`src/rtl/csr_uart_pkg.sv`:
```
// Shared constants and state types for the CSR-mapped UART.
package csr_uart_pkg;

    localparam int STAT_RXEMPTY = 8;
    localparam int STAT_TXFULL  = 9;
    localparam int STAT_OVR     = 10;
    localparam int STAT_FERR    = 11;

    localparam int MOD_WRITE = 0;
    localparam int MOD_SET   = 1;
    localparam int MOD_CLEAR = 2;

    typedef enum logic [1:0] {
        TX_IDLE,
        TX_START,
        TX_DATA,
        TX_STOP
    } tx_state_e;

    typedef enum logic [1:0] {
        RX_IDLE,
        RX_START,
        RX_DATA,
        RX_STOP
    } rx_state_e;

endpackage

```
`src/rtl/sync_fifo.sv`:
```
// Synchronous FIFO with power-of-two depth; pointers carry one extra wrap bit.
module sync_fifo #(
    parameter int WIDTH = 8,
    parameter int DEPTH = 16
) (
    input  logic             clk,
    input  logic             rst,
    input  logic             push,
    input  logic             pop,
    input  logic [WIDTH-1:0] din,
    output logic             full,
    output logic             empty,
    output logic [WIDTH-1:0] head
);
    localparam int AW = $clog2(DEPTH);

    logic [AW:0]      wr_ptr_q, wr_ptr_d;
    logic [AW:0]      rd_ptr_q, rd_ptr_d;
    logic [WIDTH-1:0] mem_q [DEPTH];
    logic             do_push, do_pop;

    assign empty = (wr_ptr_q == rd_ptr_q);
    assign full  = (wr_ptr_q[AW] != rd_ptr_q[AW]) && (wr_ptr_q[AW-1:0] == rd_ptr_q[AW-1:0]);
    assign head  = empty ? '0 : mem_q[rd_ptr_q[AW-1:0]];

    always_comb begin
        do_pop   = pop && !empty;
        // A full FIFO still takes a push when the same edge frees a slot.
        do_push  = push && (!full || do_pop);
        wr_ptr_d = do_push ? wr_ptr_q + 1'b1 : wr_ptr_q;
        rd_ptr_d = do_pop  ? rd_ptr_q + 1'b1 : rd_ptr_q;
    end

    always_ff @(posedge clk or posedge rst) begin
        if (rst) begin
            wr_ptr_q <= '0;
            rd_ptr_q <= '0;
        end else begin
            wr_ptr_q <= wr_ptr_d;
            rd_ptr_q <= rd_ptr_d;
        end
    end

    always_ff @(posedge clk) begin
        if (do_push) mem_q[wr_ptr_q[AW-1:0]] <= din;
    end

endmodule

```
`src/rtl/csr_uart_fifo.sv`:
```
// CSR-mapped 8N1 UART with TX/RX FIFOs; rdata is zero unless this block is selected.
// state | meaning (TX and RX): IDLE | line idle | START | start bit (RX: half-bit wait) | DATA | 8 bits LSB first | STOP | stop bit
module csr_uart_fifo
    import csr_uart_pkg::*;
#(
    parameter logic [11:0] CSR_ADDR   = 12'hBC4,
    parameter int          CLOCK_RATE = 200_000_000,
    parameter int          BAUD_RATE  = 115200,
    parameter int          FIFO_DEPTH = 16
) (
    input  logic        clk,
    input  logic        rst,
    input  logic        read,
    input  logic [2:0]  modify,
    input  logic [31:0] wdata,
    input  logic [11:0] addr,
    output logic [31:0] rdata,
    output logic        valid,
    input  logic        rx,
    output logic        tx,
    output logic        irq
);
    localparam int DIV = CLOCK_RATE / BAUD_RATE;
    localparam int CW  = $clog2(DIV);
    localparam logic [CW-1:0] BIT_RELOAD  = CW'(DIV - 1);
    localparam logic [CW-1:0] HALF_RELOAD = CW'(DIV / 2 - 1);

    tx_state_e   tx_state_q, tx_state_d;
    logic [CW-1:0] tx_cnt_q, tx_cnt_d;
    logic [2:0]  tx_bit_q, tx_bit_d;
    logic [7:0]  tx_shift_q, tx_shift_d;
    logic        tx_q, tx_d;
    rx_state_e   rx_state_q, rx_state_d;
    logic [CW-1:0] rx_cnt_q, rx_cnt_d;
    logic [2:0]  rx_bit_q, rx_bit_d;
    logic [7:0]  rx_shift_q, rx_shift_d;
    logic        rx_meta_q, rx_sync_q, rx_prev_q;
    logic        ovr_q, ovr_d, ferr_q, ferr_d;

    logic        sel, tx_push, tx_pop, tx_full, tx_empty;
    logic        rx_push, rx_pop, rx_full, rx_empty, ferr_set;
    logic [7:0]  tx_head, rx_head;
    logic        unused_wdata;

    assign unused_wdata = ^{wdata[31:12], wdata[9:8]};

    assign sel     = (addr == CSR_ADDR);
    assign valid   = sel && (read || |modify);
    assign tx_push = sel && modify[MOD_WRITE];
    assign rx_pop  = sel && read;
    assign irq     = !rx_empty;
    assign tx      = tx_q;

    always_comb begin
        rdata = '0;
        if (valid) begin
            rdata[7:0]          = rx_head;
            rdata[STAT_RXEMPTY] = rx_empty;
            rdata[STAT_TXFULL]  = tx_full;
            rdata[STAT_OVR]     = ovr_q;
            rdata[STAT_FERR]    = ferr_q;
        end
    end

    sync_fifo #(.WIDTH(8), .DEPTH(FIFO_DEPTH)) u_tx_fifo (
        .clk(clk), .rst(rst), .push(tx_push), .pop(tx_pop), .din(wdata[7:0]),
        .full(tx_full), .empty(tx_empty), .head(tx_head)
    );

    sync_fifo #(.WIDTH(8), .DEPTH(FIFO_DEPTH)) u_rx_fifo (
        .clk(clk), .rst(rst), .push(rx_push), .pop(rx_pop), .din(rx_shift_q),
        .full(rx_full), .empty(rx_empty), .head(rx_head)
    );

    always_ff @(posedge clk or posedge rst) begin
        if (rst) begin
            tx_state_q <= TX_IDLE;
            tx_cnt_q   <= '0;
            tx_bit_q   <= '0;
            tx_shift_q <= '0;
            tx_q       <= 1'b1;
            rx_state_q <= RX_IDLE;
            rx_cnt_q   <= '0;
            rx_bit_q   <= '0;
            rx_shift_q <= '0;
            rx_meta_q  <= 1'b1;
            rx_sync_q  <= 1'b1;
            rx_prev_q  <= 1'b1;
            ovr_q      <= 1'b0;
            ferr_q     <= 1'b0;
        end else begin
            tx_state_q <= tx_state_d;
            tx_cnt_q   <= tx_cnt_d;
            tx_bit_q   <= tx_bit_d;
            tx_shift_q <= tx_shift_d;
            tx_q       <= tx_d;
            rx_state_q <= rx_state_d;
            rx_cnt_q   <= rx_cnt_d;
            rx_bit_q   <= rx_bit_d;
            rx_shift_q <= rx_shift_d;
            rx_meta_q  <= rx;
            rx_sync_q  <= rx_meta_q;
            rx_prev_q  <= rx_sync_q;
            ovr_q      <= ovr_d;
            ferr_q     <= ferr_d;
        end
    end

    // Leaving STOP straight into START keeps back-to-back frames gapless.
    always_comb begin
        tx_state_d = tx_state_q;
        tx_cnt_d   = tx_cnt_q - 1'b1;
        tx_bit_d   = tx_bit_q;
        tx_shift_d = tx_shift_q;
        tx_pop     = 1'b0;
        case (tx_state_q)
            TX_IDLE: begin
                tx_cnt_d = BIT_RELOAD;
                if (!tx_empty) begin
                    tx_state_d = TX_START;
                    tx_shift_d = tx_head;
                    tx_pop     = 1'b1;
                end
            end
            TX_START: if (tx_cnt_q == '0) begin
                tx_state_d = TX_DATA;
                tx_cnt_d   = BIT_RELOAD;
                tx_bit_d   = '0;
            end
            TX_DATA: if (tx_cnt_q == '0) begin
                tx_cnt_d   = BIT_RELOAD;
                tx_shift_d = {1'b0, tx_shift_q[7:1]};
                tx_bit_d   = tx_bit_q + 3'd1;
                if (tx_bit_q == 3'd7) tx_state_d = TX_STOP;
            end
            TX_STOP: if (tx_cnt_q == '0) begin
                tx_cnt_d = BIT_RELOAD;
                if (!tx_empty) begin
                    tx_state_d = TX_START;
                    tx_shift_d = tx_head;
                    tx_pop     = 1'b1;
                end else begin
                    tx_state_d = TX_IDLE;
                end
            end
            default: tx_state_d = TX_IDLE;
        endcase
    end

    always_comb begin
        tx_d = 1'b1;
        case (tx_state_d)
            TX_START: tx_d = 1'b0;
            TX_DATA:  tx_d = tx_shift_d[0];
            default:  tx_d = 1'b1;
        endcase
    end

    always_comb begin
        rx_state_d = rx_state_q;
        rx_cnt_d   = rx_cnt_q - 1'b1;
        rx_bit_d   = rx_bit_q;
        rx_shift_d = rx_shift_q;
        case (rx_state_q)
            RX_IDLE: begin
                rx_cnt_d = HALF_RELOAD;
                if (rx_prev_q && !rx_sync_q) rx_state_d = RX_START;
            end
            RX_START: if (rx_cnt_q == '0) begin
                rx_cnt_d   = BIT_RELOAD;
                rx_bit_d   = '0;
                rx_state_d = rx_sync_q ? RX_IDLE : RX_DATA;
            end
            RX_DATA: if (rx_cnt_q == '0) begin
                rx_cnt_d   = BIT_RELOAD;
                rx_shift_d = {rx_sync_q, rx_shift_q[7:1]};
                rx_bit_d   = rx_bit_q + 3'd1;
                if (rx_bit_q == 3'd7) rx_state_d = RX_STOP;
            end
            RX_STOP: if (rx_cnt_q == '0) begin
                rx_cnt_d   = BIT_RELOAD;
                rx_state_d = RX_IDLE;
            end
            default: rx_state_d = RX_IDLE;
        endcase
    end

    always_comb begin
        rx_push  = (rx_state_q == RX_STOP) && (rx_cnt_q == '0) && rx_sync_q;
        ferr_set = (rx_state_q == RX_STOP) && (rx_cnt_q == '0) && !rx_sync_q;
        ovr_d    = ovr_q;
        ferr_d   = ferr_q;
        if (sel && modify[MOD_CLEAR] && wdata[STAT_OVR])  ovr_d  = 1'b0;
        if (sel && modify[MOD_CLEAR] && wdata[STAT_FERR]) ferr_d = 1'b0;
        if (rx_push && rx_full && !(rx_pop && !rx_empty)) ovr_d = 1'b1;
        if (ferr_set) ferr_d = 1'b1;
    end

endmodule

```
`config.mk`:
```
export PLATFORM = asap7
export DESIGN_NAME = csr_uart_fifo
export DESIGN_NICKNAME = d
export VERILOG_FILES = /design/src/rtl/csr_uart_pkg.sv /design/src/rtl/sync_fifo.sv /design/src/rtl/csr_uart_fifo.sv
export SDC_FILE = /design/constraint.sdc
export NUM_CORES = 1
export LEC_CHECK = 0
export ABC_AREA = 1
export BUFFER_PORTS_ARGS = -buffer_cell BUFx2_ASAP7_75t_R
export CAP_MARGIN = 40
export CORE_ASPECT_RATIO = 1.25
export CORE_MARGIN = 1
export CORE_UTILIZATION = 50
export CORNER = WC
export CTS_CLUSTER_SIZE = 40
export DETAILED_ROUTE_END_ITERATION = 16
export MAX_ROUTING_LAYER = M5
export PLACE_DENSITY = 0.78
export REMOVE_ABC_BUFFERS = 1
export SLEW_MARGIN = 0
export SYNTH_ARGS = -nofsm -noshare
export SYNTH_HDL_FRONTEND = slang
export SYNTH_SLANG_ARGS = --single-unit
```
`constraint.sdc`:
```
# times in ps, capacitances in fF
create_clock -name clk -period 750 [get_ports clk]
set_clock_uncertainty 15 [all_clocks]
set_input_delay 0 -clock clk [delete_from_list [all_inputs] [get_ports clk]]
set_output_delay 0 -clock clk [all_outputs]
set_load 3 [all_outputs]
```
==> impl_metrics.tcl, run 1 <==
set metrics [dict create \
    cp_slowest_stage_delay_ps 118 \
    synthArstFlopShare 0.224 \
    hp-class "primary input to flop" \
    worst_setup_path_start_kind "flop" \
    clock-root-buffer "BUFx8" \
    leakagePower_nw 3580 \
    syn_inst 2137 \
    cts_buffer_depth 3 \
    die_area_um2 644 \
    cts_max_level 1 \
    timing.critical_path.mode_cell "NAND2x2" \
    post-route-period-util 0.912 \
    die_w_um 22.9 \
    io_pins 86 \
    finalWirelength_mm 5.32 \
    finalMaxSlewViolations 0 \
    dieHeight_um 28.1 \
    clock_latency_ps 129 \
    layout_setup_ws_ps 65.7 \
    crit_required_ps 850 \
    ys_seq_elements 330 \
    syn_area_per_cell_um2 0.128 \
    cpMaxStageDelayCell "DFFASRHQNx1" \
    critical_path.cell_chain "NAND2x2 -> NOR2x2 -> NAND2x2 -> OAI21x1 -> NAND2x2 -> AOI21x1 -> NAND2x2 -> INVx3 -> NAND2x2 -> OAI21x1" \
    rows 96 \
    synthDistinctLibCells 40 \
    utilization 0.539 \
    drt_iter0_markers 321 \
    setup_viol 0 \
    final_nets 2311 \
    status "finished, final reports clean" \
    synth_area_leaders "DFFHQNx1, OAI21x1, DFFASRHQNx1, AO21x1, NAND3x1" \
    grt_pass1_vias 17000 \
    cts_buffers 19 \
    synth_compound_gate_area_share 0.294 \
    layout-drive-gt1-share 0.152 \
    cap_violations 0 \
    yosys.area_share.adder 0 \
    ant_nets 0 \
    synth_area_leader_cell "DFFHQNx1" \
    grt_max_degree 65 \
    relSlewSlack 0.156 \
    endpoint_kind "flop" \
    cts.clk_slew.worst_paths_ps 24 \
    core_um2 540 \
    rsz0062_at_grt "false" \
    grt_pass1_wl_mm 8.48 \
    mostFrequentLayoutCell "OAI21x1" \
    synth-simple-area-share 0.210 \
    drc 0 \
    gp_congestion 0.611 \
    hpwlAfterDp_mm 3.60 \
    ys.warnings.count 1 \
    ys.flop_type "DFFHQNx1" \
    path_delay_family "simple AND/OR/NAND/NOR gates" \
    synth_xor_area_frac 0.0177 \
    synth_comb_area_leader "compound AO/OA/AOI/OAI gates" \
    avgRoutedWirePerCell_um 2.16 \
    peakVddDrop_v 0.00240 \
    synth_area_um2 273 \
    avgViaCountPerCell 7.25 \
    clock.fmax_ghz 1.46 \
    worstSetupPathType "flop to flop" \
    seq_area_frac_synth 0.376 \
    place_ws_ps 78.4 \
    port-buffer-count 43 \
    hold_violations 0 \
    dp_cells 2359 \
    worstPathArrival_ps 784 \
    drt-pass1-iter-count 4 \
    grt.total_usage 0.129 \
    final_cell_count_no_fill 2465 \
    vias 17900 \
    crit_buf_inv 1 \
    synth_top_area_frac 0.273 \
    initial_core_util 0.506 \
    crit_fanout 14 \
    grt_overflow_total 0 \
    cts_num_sinks 330 \
    diodes 0 \
    cts_tree "done" \
    final_cell_mix "OAI21x1, INVx1, AO21x1, DFFHQNx1, NAND2x1" \
    power_density_mw_per_mm2 2520 \
    syn_to_final_growth_pct 6.65 \
    fin_crit_ps 684 \
    worst_slew_pin_slew_ps 270 \
]
[worst reg2reg max path, delay by kind of cell (launching register included)]
kind,cells,stage delay [ps]
DFF,1,118
buffers and inverters,1,59
and+or+nand+nor,6,345
AOI/OAI and AO/OA,3,136
[cell families (layout without fill, tap and decap cells)]
group                  after synthesis  after routing
other                                2             94
flip-flops                         330            330
AND/OR/NAND/NOR                    513            513
AO/OA/AOI/OAI                      752            752
XOR/XNOR                            30             30
buffers and inverters              510            554
[sequential cells by signal, indices dropped and copies added (netlist names)]
| name | cells |
|---|---|
| rx_prev_q | 1 |
| u_tx_fifo.rd_ptr_q | 5 |
| tx_state_q | 2 |
| tx_shift_q | 8 |
| u_rx_fifo.rd_ptr_q | 5 |
| u_rx_fifo.mem_q | 128 |
| u_rx_fifo.wr_ptr_q | 5 |
| rx_sync_q | 1 |
| rx_bit_q | 3 |
| rx_shift_q | 8 |
| rx_state_q | 2 |
| tx | 1 |
| ovr_q | 1 |
| tx_cnt_q | 11 |
| tx_bit_q | 3 |
| u_tx_fifo.mem_q | 128 |
| rx_meta_q | 1 |
| ferr_q | 1 |
| u_tx_fifo.wr_ptr_q | 5 |
| rx_cnt_q | 11 |
[per-layer routing]
layer  wire length, µm  GRT usage
M7                   0          -
M3                3010      0.238
M6                   0          -
M4                 400     0.0117
M2                1790      0.208
M5                 109     0.0161
[layout make-up]
| class | count | area, µm² |
|---|---|---|
| fill | 2591 | 249 |
| multi-input combinational | 1295 | 143 |
| sequential | 330 | 103 |
| inverter | 353 | 15.8 |
| timing repair buffer | 167 | 13.1 |
| clock buffer | 27 | 6.52 |
| tap | 192 | 5.60 |
| tie | 94 | 4.11 |
| clock inverter | 7 | 0.860 |
[per-stage QoR]
| stage | area, µm² | total power, mW | hold WS [ps] | TNS [ps] |
|---|---|---|---|---|
| after CTS | 291 | 0.737 | 5.55 | 0 |
| after global placement | 279 | 0.454 | -7.78 | 0 |
| final | 291 | 0.735 | 10.7 | 0 |
| after detailed placement | 279 | 0.455 | -7.63 | 0 |
| after floorplan | 265 | 0.447 | -33.9 | -50968 |
| after global routing | 291 | 0.751 | 7.97 | 0 |
[worst paths after layout]
check / from / end / slack [ps] / cells after the start
max: tx_cnt_q[0] / u_tx_fifo.mem_q[14][0] / 66 / 10
min: modify[0] / u_tx_fifo.wr_ptr_q[0] / 11 / 5
max reg2reg: tx_cnt_q[0] / u_tx_fifo.mem_q[14][0] / 66 / 10
min reg2reg: rx_meta_q / rx_sync_q / 53 / 1
max in group asynchronous: rst / tx / 627 / 7
min in group asynchronous: rst / u_tx_fifo.wr_ptr_q[0] / 11 / 7
[cell usage after synthesis, types with 2 or more instances]
cell type / n
AND3x1: 32
NOR3x1: 13
AOI22x1: 14
BUFx3: 21
OR3x1: 10
AO221x1: 4
AO21x1: 258
OAI21x1: 384
AND4x1: 6
NOR3x2: 3
OAI22x1: 2
XNOR2x2: 7
NAND2x2: 23
NAND2x1: 180
INVx1: 343
OA21x2: 34
AO22x1: 2
NAND3x1: 125
OR4x1: 3
NOR2x2: 2
AOI21x1: 48
INVx3: 4
DFFASRHQNx1: 74
BUFx4f: 2
DFFHQNx1: 256
AOI211x1: 2
XOR2x2: 22
AND2x2: 27
BUFx2: 131
OA211x2: 4
NOR2x1: 87
INVx2: 6
[where the power goes]
group          total (mW)  switching, mW  internal [mW]
registers           0.396        0.00528          0.389
clock network       0.288          0.144          0.144
logic              0.0510         0.0289         0.0195
[repair_timing]
action / 4_1_cts / 5_1_grt
endpoints found under the setup margin: 0 / 0
hold endpoints to repair: 195 / 0
hold buffers: 72 / 0
setup buffers: 0 / 0
Power figures use the tool's default switching activity.
==> run 2: changes to the inputs <==
CORE_UTILIZATION = 30   (was 50)
PLACE_DENSITY = 0.56   (was 0.78)
==> run 2 against run 1 <==
Power grew 5.7%. Die area increased by 61%. Register-to-register slack better by 14 ps. Count of clock-buffer cells in the layout increased by 2. Critical path type unchanged.
==> impl_metrics.tcl, run 2 (synthesized netlist as in run 1, its figures left out) <==
set metrics [dict create \
    status "finished, final reports clean" \
    layout_setup_ws_ps 80.0 \
    die_w_um 29.0 \
    placed_cell_area_um2 283 \
    avgViaCountPerCell 6.95 \
    cts_num_sinks 330 \
    crit_cells 11 \
    cts_buffer_depth 3 \
    cap_violations 0 \
    worstSetupPathType "flop to flop" \
    peakVddDrop_v 0.00193 \
    fin_crit_ps 670 \
    cp_slowest_stage_delay_ps 112 \
    seq_area_um2 103 \
    relSlewSlack 0.168 \
    finalWirelength_mm 6.12 \
    rsz0062_at_grt "false" \
    path_delay_family "simple AND/OR/NAND/NOR gates" \
    leakagePower_nw 3620 \
    post-route-period-util 0.893 \
    place_ws_ps 105 \
    nFillCells 4188 \
    final_cell_count_no_fill 2592 \
    die_area_mm2 0.00104 \
    dieHeight_um 35.7 \
    grt.total_usage 0.0926 \
    mostFrequentLayoutCell "OAI21x1" \
    power_density_mw_per_mm2 2620 \
    drt_iter0_markers 302 \
    final_nets 2319 \
    crit_buf_inv 2 \
    dp_cells 2489 \
    worst_slew_pin_slew_ps 266 \
    setup_viol 0 \
    utilization 0.329 \
    crit_fanout 18 \
    clock.fmax_ghz 1.49 \
    port-buffer-count 43 \
    drc 0 \
    postCtsSetupBuffers 0 \
    timing.critical_path.mode_cell "NAND2x2" \
    crit_required_ps 855 \
    clock_latency_ps 132 \
    hp-class "primary input to flop" \
    startpoint "tx_cnt_q[0]" \
    critical_path.cell_chain "NAND2x2 -> NOR2x2 -> NAND2x2 -> OAI21x1 -> NAND2x2 -> AOI21x1 -> BUFx2 -> AND2x2 -> NOR2x1 -> AO21x1 -> BUFx2" \
    cp-endpoint "u_tx_fifo.mem_q[15][3]" \
    worstRegToRegCells 11 \
    grt_pass1_vias 17100 \
    setup_tns_ps 0 \
    ant_nets 0 \
    grt_overflow_total 0 \
    grt_max_degree 66 \
    fin_area_um2 297 \
    multi_input_area_um2 143 \
    vias 18000 \
    io_pins 86 \
    hold_slack_ps 2.39 \
    avgRoutedWirePerCell_um 2.36 \
    timing.rr.start "tx_cnt_q[0]" \
    cts_max_level 1 \
    timing.reg2reg.setup_slack_ps 80 \
    rows 124 \
    gp_congestion 0.609 \
    initial_core_util 0.303 \
    grt_pass1_wl_mm 9.42 \
    hpwlAfterDp_mm 4.05 \
    cts_tree "done" \
    finalPower_mw 0.777 \
    cts_buffers 21 \
    final_cell_mix "OAI21x1, INVx1, AO21x1, DFFHQNx1, NAND2x1" \
    finalMaxSlewViolations 0 \
    core_um2 902 \
    cpMaxStageDelayCell "DFFASRHQNx1" \
    hold_violations 0 \
    worstPathArrival_ps 775 \
    layout-drive-gt1-share 0.155 \
    r2r-end "u_tx_fifo.mem_q[15][3]" \
    drt-pass1-iter-count 4 \
    syn_to_final_growth_pct 8.55 \
    diodes 0 \
    clock-root-buffer "BUFx8" \
    endpoint_kind "flop" \
    cts.clk_slew.worst_paths_ps 24 \
    worst_setup_path_start_kind "flop" \
]
## run 2: cell types whose count changed in the layout (fill, tap and decap cells not counted), moves of 2 or more
cell / change
BUFx3: +5
BUFx4f: +2
INVx3: +2
BUFx24: +2
BUFx16f: +2
BUFx6f: -5
BUFx2: +2
## run 2: cell type report
type / instances / share of cell area
multi-input cells: 1295 / 0.481
flip-flops and latches: 330 / 0.346
repair buffers: 173 / 0.0448
clock buffers: 29 / 0.0265
clock inverters: 7 / 0.00349
well taps: 311 / 0.0306
inverters: 353 / 0.0534
tie cells: 94 / 0.0139
## run 2: worst min-delay path, stage by stage
cell and delay [ps]:
BUFx2 19, BUFx2 25, BUFx2 28, AND3x1 34, BUFx2 26, OAI21x1 12, BUFx2 26
## run 2: power by group
part	internal, mW	switching (mW)
registers	0.390	0.00539
clock network	0.177	0.153
logic	0.0193	0.0296
## run 2: worst min path at each step
stage	endpoint	cells after the start	start	slack, ps
after floorplan	rx_meta_q	0	rx	-34
after global placement	rx_meta_q	1	rx	-1
after detailed placement	rx_meta_q	1	rx	-1
after CTS	u_rx_fifo.rd_ptr_q[1]	5	addr[9]	4
after global routing	ferr_q	7	wdata[11]	4
final	ferr_q	7	wdata[11]	2
## run 2: timing repair
action	4_1_cts	5_1_grt
endpoints found under the hold margin	190	0
hold buffers	67	0
gates resized for setup	0	0
## run 2: routing by layer
layer | global-route usage | wire [µm] | vias up | share of wire
M7 | - | 0 | - | 0
M6 | - | 0 | 0 | 0
M5 | 0.00985 | 111 | 0 | 0.018
M4 | 0.00973 | 367 | 73 | 0.060
M3 | 0.162 | 3290 | 657 | 0.54
M2 | 0.160 | 2350 | 10200 | 0.38
M1 | - | - | 7061 | -
==> run 3: changes to the inputs <==
ABC_AREA = default   (was 1)
GPL_ROUTABILITY_DRIVEN = 0   (was default)
==> run 3 against run 2 <==
Critical path depth fell by 4. Count of clock-buffer cells in the layout is 1 lower. Flip-flop and latch count did not move. Combinational power down 31%. Maximum frequency decreased by 1.7%. Largest cell class unchanged. Worst hold slack worse by 0.16 ps. Global-route usage decreased by 0.56 points. Power is 3.0% lower. Synthesized area fell by 10%. Die area decreased by 9.8%. Via count is 13% lower.
==> impl_metrics.tcl, run 3 <==
set metrics [dict create \
    core_um2 805 \
    hold_violations 0 \
    yosys.area_share.adder 0 \
    clock-root-buffer "BUFx8" \
    synth_top_area_frac 0.305 \
    ys_seq_elements 330 \
    worstSetupPathType "flop to output port" \
    crit_required_ps 735 \
    finalMaxSlewViolations 0 \
    cap_violations 0 \
    fin_crit_ps 682 \
    initial_core_util 0.304 \
    die_w_um 27.5 \
    crit_buf_inv 4 \
    worst_setup_path_start_kind "flop" \
    clock.fmax_ghz 1.47 \
    io_pins 86 \
    sw_frac_of_total 0.232 \
    vias 15700 \
    cp_slowest_stage_delay_ps 99 \
    final_cell_mix "NAND2x1, DFFHQNx1, OA21x2, AND2x2, AOI21x1" \
    timing.critical_path.mode_cell "BUFx2" \
    clock_latency_ps 130 \
    power_density_mw_per_mm2 2880 \
    die_area_um2 934 \
    crit_cells 7 \
    syn_area_per_cell_um2 0.137 \
    seq_area_frac_synth 0.420 \
    synth_compound_gate_area_share 0.254 \
    cpMaxStageDelayCell "DFFASRHQNx1" \
    endpoint_kind "output port" \
    diodes 0 \
    path_delay_family "buffers and inverters" \
    combPwrFrac 0.047 \
    utilization 0.325 \
    drc 0 \
    syn_inst 1788 \
    grt_max_degree 67 \
    synth-simple-area-share 0.223 \
    avgRoutedWirePerCell_um 2.41 \
    hpwlAfterDp_mm 3.46 \
    grt.total_usage 0.0870 \
    post-route-period-util 0.909 \
    worst_slew_pin_slew_ps 265 \
    cts_num_sinks 330 \
    synth_common_cells "NAND2x1, DFFHQNx1, OA21x2, AND2x2, AOI21x1" \
    grt_overflow_total 0 \
    synth_area_leaders "DFFHQNx1, DFFASRHQNx1, NAND2x1, OA21x2, AOI21x1" \
    worstRegToRegCells 6 \
    p_int_mw 0.576 \
    layout-drive-gt1-share 0.381 \
    grt_pass1_vias 14500 \
    synth_area_leader_cell "DFFHQNx1" \
    relSlewSlack 0.171 \
    dieHeight_um 33.9 \
    synth_comb_area_leader "compound AO/OA/AOI/OAI gates" \
    rsz0062_at_grt "false" \
    pwr-share-seq 0.532 \
    final_nets 1926 \
    cts_buffer_depth 3 \
    cts_max_level 1 \
    mostFrequentLayoutCell "NAND2x1" \
    crit_fanout 19 \
    ant_nets 0 \
    place_ws_ps 122 \
    syn_to_final_growth_pct 6.84 \
    nFillCells 3637 \
    worstPathArrival_ps 667 \
    hp-class "primary input to async pin" \
    power.switching_mw 0.175 \
    avgViaCountPerCell 7.21 \
    status "finished, final reports clean" \
    synthDistinctLibCells 42 \
    pwr-share-clk 0.421 \
    ys.warnings.count 1 \
    synth_area_um2 245 \
    grt_pass1_wl_mm 8.06 \
    cts_buffers 21 \
    port-buffer-count 43 \
    rows 117 \
    drt-pass1-iter-count 4 \
    drt_iter0_markers 296 \
    ys.flop_type "DFFHQNx1" \
    yosysMostFrequentCell "NAND2x1" \
    cts.clk_slew.worst_paths_ps 25 \
    peakVddDrop_v 0.00147 \
    finalWirelength_mm 5.25 \
    critical_path.cell_chain "BUFx2 -> INVx1 -> BUFx2 -> AOI211x1 -> OR3x1 -> OA211x2 -> BUFx2" \
    cts_tree "done" \
    setup_viol 0 \
    synthArstFlopShare 0.224 \
    layout_setup_ws_ps 68.3 \
    synth_xor_area_frac 0.0256 \
    leakagePower_nw 3540 \
]
[run 3: timing repair]
item,in CTS,in global routing
setup buffers,0,0
endpoints found under the hold margin,185,0
hold buffers,62,0
[run 3: cell type report]
type / instances / area [µm²] / share of cell area
clock inverters: 9 / 1.22 / 0.00469
flip-flops and latches: 330 / 103 / 0.393
clock buffers: 28 / 7.35 / 0.0281
multi-input cells: 1202 / 123 / 0.471
repair buffers: 141 / 10.5 / 0.0402
well taps: 293 / 8.54 / 0.0327
inverters: 85 / 3.83 / 0.0147
tie cells: 94 / 4.11 / 0.0157
[run 3: final timing paths]
| path | endpoint | start | slack, ps |
|---|---|---|---|
| setup reg to reg | u_tx_fifo.mem_q[0][2] | u_tx_fifo.rd_ptr_q[0] | 100 |
| setup / recovery | rdata[0] | u_rx_fifo.rd_ptr_q[2] | 68 |
| min in group clk | u_tx_fifo.mem_q[2][5] | wdata[5] | 7 |
| max in group asynchronous | rx_meta_q | rst | 620 |
| hold / removal | tx_cnt_q[3] | rst | 2 |
| hold reg to reg | rx_sync_q | rx_meta_q | 54 |
[run 3: cell families (layout without fill, tap and decap cells)]
logic type	after synthesis	after routing
and+or+nand+nor	605	605
buffers and inverters	254	263
AOI/OAI and AO/OA	558	558
DFF	330	330
other	2	94
xor gates and xnor gates	39	39
[run 3: per-layer routing]
| layer | up-vias | global-route usage | wire, µm |
|---|---|---|---|
| M2 | 8996 | 0.157 | 2160 |
| M7 | - | - | 0 |
| M3 | 587 | 0.147 | 2710 |
| M4 | 71 | 0.00899 | 300 |
| M5 | 0 | 0.00875 | 79 |
| M6 | 0 | - | 0 |
| M1 | 6083 | - | - |
[run 3: tightest hold or removal path, stage by stage]
cell and delay, ps:
BUFx2 23, BUFx2 26, BUFx2 26, BUFx2 26, BUFx2 29, INVx3 18, BUFx6f 45
[run 3: power groups by stage]
stage | sequential [mW] | combinational [mW] | clock [mW]
after floorplan | 0.413 | 0.0249 | 0
after global placement | 0.413 | 0.0315 | 0
after detailed placement | 0.413 | 0.0320 | 0
after CTS | 0.401 | 0.0357 | 0.323
after global routing | 0.401 | 0.0378 | 0.336
final | 0.401 | 0.0355 | 0.317
[run 3: stage by stage]
step	power (mW)	setup TNS [ps]	cell area, µm²	std cells	hold slack [ps]
CTS	0.760	0	261	2182	1.28
detailed placement	0.445	0	248	2083	-8.02
floorplan	0.438	-26649	234	1711	-33.9
global placement	0.445	0	248	2083	-7.60
global route	0.775	0	261	2182	2.99
finish	0.754	0	261	2182	2.23
